[config.mk]
export PLATFORM = ihp-sg13g2
export DESIGN_NAME = filter_sample_sequencer_flat
export DESIGN_NICKNAME = d
export VERILOG_FILES = /design/src/rtl/filter_sample_sequencer_if.sv /design/src/rtl/filter_sample_sequencer.sv /design/src/flat_wrapper.sv
export SDC_FILE = /design/constraint.sdc
export NUM_CORES = 1
export LEC_CHECK = 0
export ABC_AREA = 1
export ABC_CLOCK_PERIOD_IN_PS = 2050
export BUFFER_PORTS_ARGS = -buffer_cell sg13g2_buf_4
export CORE_AREA = 20 20 136 116
export CTS_BUF_LIST = sg13g2_buf_8
export CTS_CLUSTER_DIAMETER = 120
export DETAILED_ROUTE_END_ITERATION = 10
export DIE_AREA = 0 0 156 136
export PLACE_DENSITY = 0.83
export SYNTH_ARGS = -nofsm -noshare
export SYNTH_HDL_FRONTEND = slang
export SYNTH_SLANG_ARGS = --single-unit
[constraint.sdc]
create_clock -name clk -period 2.05 [get_ports clk]
set_input_delay 0.1025 -clock clk [delete_from_list [all_inputs] [get_ports clk]]
set_output_delay 0.1025 -clock clk [all_outputs]
set_load 0.03 [all_outputs]
[src/rtl/filter_sample_sequencer_if.sv]
// Result stream from the sample sequencer: captured filter output with
// a valid/ready handshake.
interface filter_sample_sequencer_if #(
  parameter int DATA_W = 16
);
  logic [DATA_W-1:0] out_data;
  logic              out_valid;
  logic              out_ready;

  modport master (output out_data, output out_valid, input out_ready);
  modport slave  (input out_data, input out_valid, output out_ready);
endinterface

[src/rtl/filter_sample_sequencer.sv]
// Rate-paced sample player for the filter datapath: reads a sample memory,
// strobes each sample into the filter and captures the delayed result.
module filter_sample_sequencer #(
  parameter int DATA_W   = 16,
  parameter int DEPTH    = 100,
  parameter int ADDR_W   = 7,
  parameter int DIV_W    = 16,
  parameter int FILT_LAT = 1
) (
  input  logic                       clk,
  input  logic                       reset,
  input  logic                       start,
  input  logic                       stop,
  input  logic                       single_shot,
  input  logic [DIV_W-1:0]           rate_div,
  output logic [ADDR_W-1:0]          mem_addr,
  input  logic [DATA_W-1:0]          mem_data,
  output logic [DATA_W-1:0]          filt_in,
  output logic                       filt_en,
  input  logic [DATA_W-1:0]          filt_out,
  filter_sample_sequencer_if.master  result,
  output logic                       busy,
  output logic                       overrun
);

  typedef enum logic [1:0] {IDLE, READ, LOAD, HOLD} state_t;

  localparam logic [ADDR_W-1:0] LAST_ADDR = ADDR_W'(DEPTH - 1);

  state_t              state;
  logic [DIV_W-1:0]    divider;
  logic                stop_pending;
  logic                oneshot;
  logic [FILT_LAT-1:0] lat_pipe;
  logic                tap;

  assign tap = lat_pipe[FILT_LAT-1];

  always_ff @(posedge clk or negedge reset) begin
    if (!reset) begin
      state            <= IDLE;
      mem_addr         <= '0;
      filt_in          <= '0;
      filt_en          <= 1'b0;
      result.out_data  <= '0;
      result.out_valid <= 1'b0;
      busy             <= 1'b0;
      overrun          <= 1'b0;
      divider          <= '0;
      stop_pending     <= 1'b0;
      oneshot          <= 1'b0;
      lat_pipe         <= '0;
    end else begin
      filt_en <= 1'b0;

      case (state)
        IDLE: begin
          if (start) begin
            mem_addr     <= '0;
            divider      <= '0;
            oneshot      <= single_shot;
            overrun      <= 1'b0;
            stop_pending <= 1'b0;
            busy         <= 1'b1;
            state        <= READ;
          end
        end
        READ: begin
          divider <= divider + 1'b1;
          state   <= LOAD;
        end
        LOAD: begin
          filt_in <= mem_data;
          filt_en <= 1'b1;
          divider <= divider + 1'b1;
          state   <= HOLD;
        end
        HOLD: begin
          // divider is already >= 2 here, so this also enforces the minimum period
          if (divider >= rate_div) begin
            if (stop_pending || (oneshot && mem_addr == LAST_ADDR)) begin
              busy  <= 1'b0;
              state <= IDLE;
            end else begin
              mem_addr <= (mem_addr == LAST_ADDR) ? '0 : mem_addr + 1'b1;
              divider  <= '0;
              state    <= READ;
            end
          end else begin
            divider <= divider + 1'b1;
          end
        end
        default: state <= IDLE;
      endcase

      if (stop && state != IDLE) stop_pending <= 1'b1;

      lat_pipe[0] <= filt_en;
      for (int unsigned i = 1; i < FILT_LAT; i++) lat_pipe[i] <= lat_pipe[i-1];

      // Capture after the start-time overrun clear so a capture in that cycle still flags
      if (tap) begin
        result.out_data  <= filt_out;
        result.out_valid <= 1'b1;
        if (result.out_valid && !result.out_ready) overrun <= 1'b1;
      end else if (result.out_valid && result.out_ready) begin
        result.out_valid <= 1'b0;
      end
    end
  end

endmodule
[src/flat_wrapper.sv]
// flat-port wrapper written by rule: the top's interface ports become plain ports
module filter_sample_sequencer_flat 
#(
  parameter int DATA_W   = 16,
  parameter int DEPTH    = 100,
  parameter int ADDR_W   = 7,
  parameter int DIV_W    = 16,
  parameter int FILT_LAT = 1
)
  (clk, reset, start, stop, single_shot, rate_div, mem_addr, mem_data, filt_in, filt_en, filt_out, busy, overrun, result_out_data, result_out_valid, result_out_ready);
  filter_sample_sequencer_if #(.DATA_W(DATA_W)) result_i ();
  input  logic clk;
  input  logic reset;
  input  logic start;
  input  logic stop;
  input  logic single_shot;
  input  logic [DIV_W-1:0] rate_div;
  output logic [ADDR_W-1:0] mem_addr;
  input  logic [DATA_W-1:0] mem_data;
  output logic [DATA_W-1:0] filt_in;
  output logic filt_en;
  input  logic [DATA_W-1:0] filt_out;
  output logic busy;
  output logic overrun;
  output wire logic [$bits(result_i.out_data)-1:0] result_out_data;
  output wire logic [$bits(result_i.out_valid)-1:0] result_out_valid;
  input wire logic [$bits(result_i.out_ready)-1:0] result_out_ready;
  assign result_out_data = result_i.out_data;
  assign result_out_valid = result_i.out_valid;
  assign result_i.out_ready = result_out_ready;
  filter_sample_sequencer #(.DATA_W(DATA_W), .DEPTH(DEPTH), .ADDR_W(ADDR_W), .DIV_W(DIV_W), .FILT_LAT(FILT_LAT)) u_core (.clk(clk), .reset(reset), .start(start), .stop(stop), .single_shot(single_shot), .rate_div(rate_div), .mem_addr(mem_addr), .mem_data(mem_data), .filt_in(filt_in), .filt_en(filt_en), .filt_out(filt_out), .result(result_i), .busy(busy), .overrun(overrun));
endmodule
==> flow_summary_export.csv <==
group,metric,value,unit
sta,setup_violations,0,
sta,hold_viol,0,
drt,drt_wl_total,11690,um
clock_network,ctsResizeCount,0,
place,place_ws,0.4339,ns
grt,grt_pass1_wl,17710,um
sta,setup_ws,0.4108,ns
die,fp.dieW,156,um
worst_setup_path,cp_slowest_stage_delay,0.24,ns
cells_and_area,num-nets-final,515,
sta,grt_setup_unrepaired,"no",
clock_network,clkLatencyLatePin,0.22,ns
hold_path,min_from,"result_out_ready",
sta,fmax,610.0,MHz
power,p_leak,248.4,nW
worst_setup_path,cp-start-kind,"flop",
power,powerDensity,582.8,nW/um^2
synthesis,syn_avg_cell_area,17.07,um^2
run_status,status,"finished, violations left",
drt,drc_errors,0,
sta,fin_crit,1.639,ns
worst_setup_path,regToRegEndpoint,"u_core.divider[15]",
grt,grt_pass1_vias,2659,
sta,fin_tns_setup,0,ns
die,die_area,21220,um^2
sta,fanout_violations,1,
grt,antenna_found_initial,0,
synthesis,synth_cells,334,
cells_and_area,syn2layout_area_growth,33.06,%
drt,post_drt_wl_per_cell,25.47,um
synthesis,synth_top_cell_area_share,54.98,%
clock_network,cts_setup_buffers,0,
die,fp-row-count,24,
sta,fin_crit_sh,79.96,%
die,ioPinCount,97,
cells_and_area,multi_input_area,2315,um^2
worst_setup_path,path_cells,"nand2_2 > nor2b_2 > nand2_2 > nor3_2 > nand3_1 > nor3_2 > nand3_1 > nor3_2 > nand2_2 > xnor2_1 > nand2_1 > nand2_1",
sta,worst_clock_skew,0.003133,ns
sta,relSlewSlack,86.74,%
cells_and_area,drive_gt1_share,26.80,%
clock_network,cts_hold_buf,0,
hold_path,hold_end,"u_core.result.out_valid",
run_status,violations,"fanout limit",
grt,grt_max_degree,17,
cells_and_area,fill_cells,434,
drt,drtAntennaViolNets,0,
sta,worstMarginPinSlew,0.3324,ns
worst_setup_path,crit_slowest_cell,"dfrbpq_1",
drt,vias,2564,
synthesis,yosysSeqAreaShare,54.98,%
synthesis,yosysWarningCount,1,
place,place_hpwl,9337,um
synthesis,ys_ff_latch,64,
sta,hold_ws,0.04173,ns
clock_network,cts_buffer_depth,2,
drt,wl_metal4,198,um
clock_network,numClockSinks,64,
die,core,10490,um^2
worst_setup_path,reg2reg_from,"u_core.divider[1]",
worst_setup_path,r2r_cells,12,
cells_and_area,ff_latch_area,3135,um^2
place,globalplace.congestion,0.4972,
grt,grt-ovfl-total,0,
drt,dr.pass1.iters,4,
die,initial_core_util,54.34,%
place,io_buffers,96,
clock_network,path_clk_slew,0.03,ns
synthesis,yosys.area.top_type,"dfrbpq_1",
clock_network,clockRootBuffer,"buf_8",
synthesis,synth_nets,388,
clock_network,cts_tree,"built",
clock_network,cts_max_level,4,
worst_setup_path,r2r_slack,0.41,ns
die,tapCellCount,0,
cells_and_area,antenna_cells,0,
sta,final-max-slew-violation-count,0,
synthesis,synthesis.area,5703,um^2
worst_setup_path,cp.arrival,1.74,ns
drt,wl_metal2,5760,um
synthesis,synth_cell_types,22,
flow_run,max_cap_viol_count,0,
hold_path,hold_depth,2,
worst_setup_path,crit_path_max_fanout,5,
hold_path,min_path_type,"in2reg",
die,die_h,136,um
drt,route.metal3.wl,5731,um
clock_network,numCtsBuffers,17,
power,irDropWorstVdd,14470,uV
worst_setup_path,required,2.15,ns
worst_setup_path,cp-end-kind,"flop",
drt,drt_iter0_markers,160,
worst_setup_path,critPathKind,"reg2reg",
drt,avgViaCountPerCell,5.586,
synthesis,synth.top_cells.by_area,"dfrbpq_1, nand2_1, mux2_1",
grt,grt_usage,7.611,%
[synthesized netlist by cell type]
| cell | n |
|---|---|
| xor2_1 | 4 |
| nor4_1 | 1 |
| inv_1 | 37 |
| a21o_1 | 2 |
| nand2b_1 | 7 |
| xnor2_1 | 14 |
| o21ai_1 | 3 |
| buf_1 | 7 |
| mux2_1 | 33 |
| nor3_2 | 3 |
| a22oi_1 | 8 |
| nand3_1 | 11 |
| dfrbpq_1 | 64 |
| nor2_1 | 22 |
| a21oi_2 | 1 |
| nor2b_1 | 1 |
| nor2b_2 | 1 |
| nand4_1 | 7 |
| nor3_1 | 5 |
| nand2_1 | 91 |
| a21oi_1 | 9 |
| nand2_2 | 3 |
[worst max-delay path, delay by kind of cell (launching register included)]
kind,cells,cell delay (ns)
flops,1,0.24
simple gates,11,1.18
xor+xnor,1,0.09
[area by class of cell]
type,count,share of cell area [%]
flip-flops and latches,64,41.32
multi-input cells,226,30.51
repair buffers,115,20.23
clock buffers,17,5.285
inverters,37,2.654
[sequential cells by signal, indices dropped and copies added (netlist names), 2 cells and up]
| signal | cells |
|---|---|
| u_core.mem_addr | 7 |
| u_core.state | 2 |
| u_core.filt_in | 16 |
| u_core.divider | 16 |
| u_core.result.out_data | 16 |
[worst max-delay path by stage]
stage,startpoint,end,slack (ns),cells after the start
6_report,u_core.divider[1],u_core.divider[15],0.41,12
5_1_grt,u_core.divider[0],u_core.divider[15],0.24,12
4_1_cts,u_core.divider[0],u_core.divider[15],0.41,12
3_5_place_dp,u_core.divider[1],u_core.divider[15],0.43,12
3_3_place_gp,u_core.divider[0],u_core.divider[15],0.51,12
2_1_floorplan,u_core.divider[0],u_core.divider[15],0.61,12
[power breakdown]
group	internal [mW]	total (mW)	switching, mW
clock network	0.601	0.935	0.334
registers	2.20	2.37	0.162
logic	0.564	1.12	0.557
total	3.37	4.42	1.05
[through the flow]
stage,utilization (%),instances,cell area (um^2),total power [mW]
finish,72.30,459,7588,4.422
global route,72.30,459,7588,4.584
CTS,72.30,459,7588,4.452
detailed placement,68.48,442,7187,3.496
global placement,68.48,442,7187,3.471
floorplan,-,334,5703,2.938
[placed cells by master, fill, tap and decap left out]
cell type and count:
a21o_1 2, a21oi_1 9, a21oi_2 1, a22oi_1 8, buf_1 17, buf_2 2, buf_4 96, buf_8 17
dfrbpq_1 64, inv_1 37, mux2_1 33, nand2_1 91, nand2_2 3, nand2b_1 7, nand3_1 11, nand4_1 7
nor2_1 22, nor2b_1 1, nor2b_2 1, nor3_1 5, nor3_2 3, nor4_1 1, o21ai_1 3, xnor2_1 14
xor2_1 4
[routing by layer]
layer / global-route usage [%] / vias up / part of all wire [%]
Metal1: - / 1383 / -
Metal2: 18.28 / 1133 / 49
Metal3: 12.81 / 48 / 49
Metal4: 0.04464 / 0 / 1.7
Metal5: 0 / - / 0
[kinds of logic (layout without fill, tap and decap cells)]
| kind of cell | after synthesis | count (layout) | share of synthesized area (%) |
|---|---|---|---|
| mux | 33 | 33 | 10.50 |
| flops | 64 | 64 | 54.98 |
| xor+xnor | 18 | 18 | 4.582 |
| compound gates | 23 | 23 | 4.131 |
| simple gates | 152 | 152 | 21.38 |
| buf+inv | 44 | 169 | 4.423 |
No activity file was read; power rests on OpenSTA's default activity.
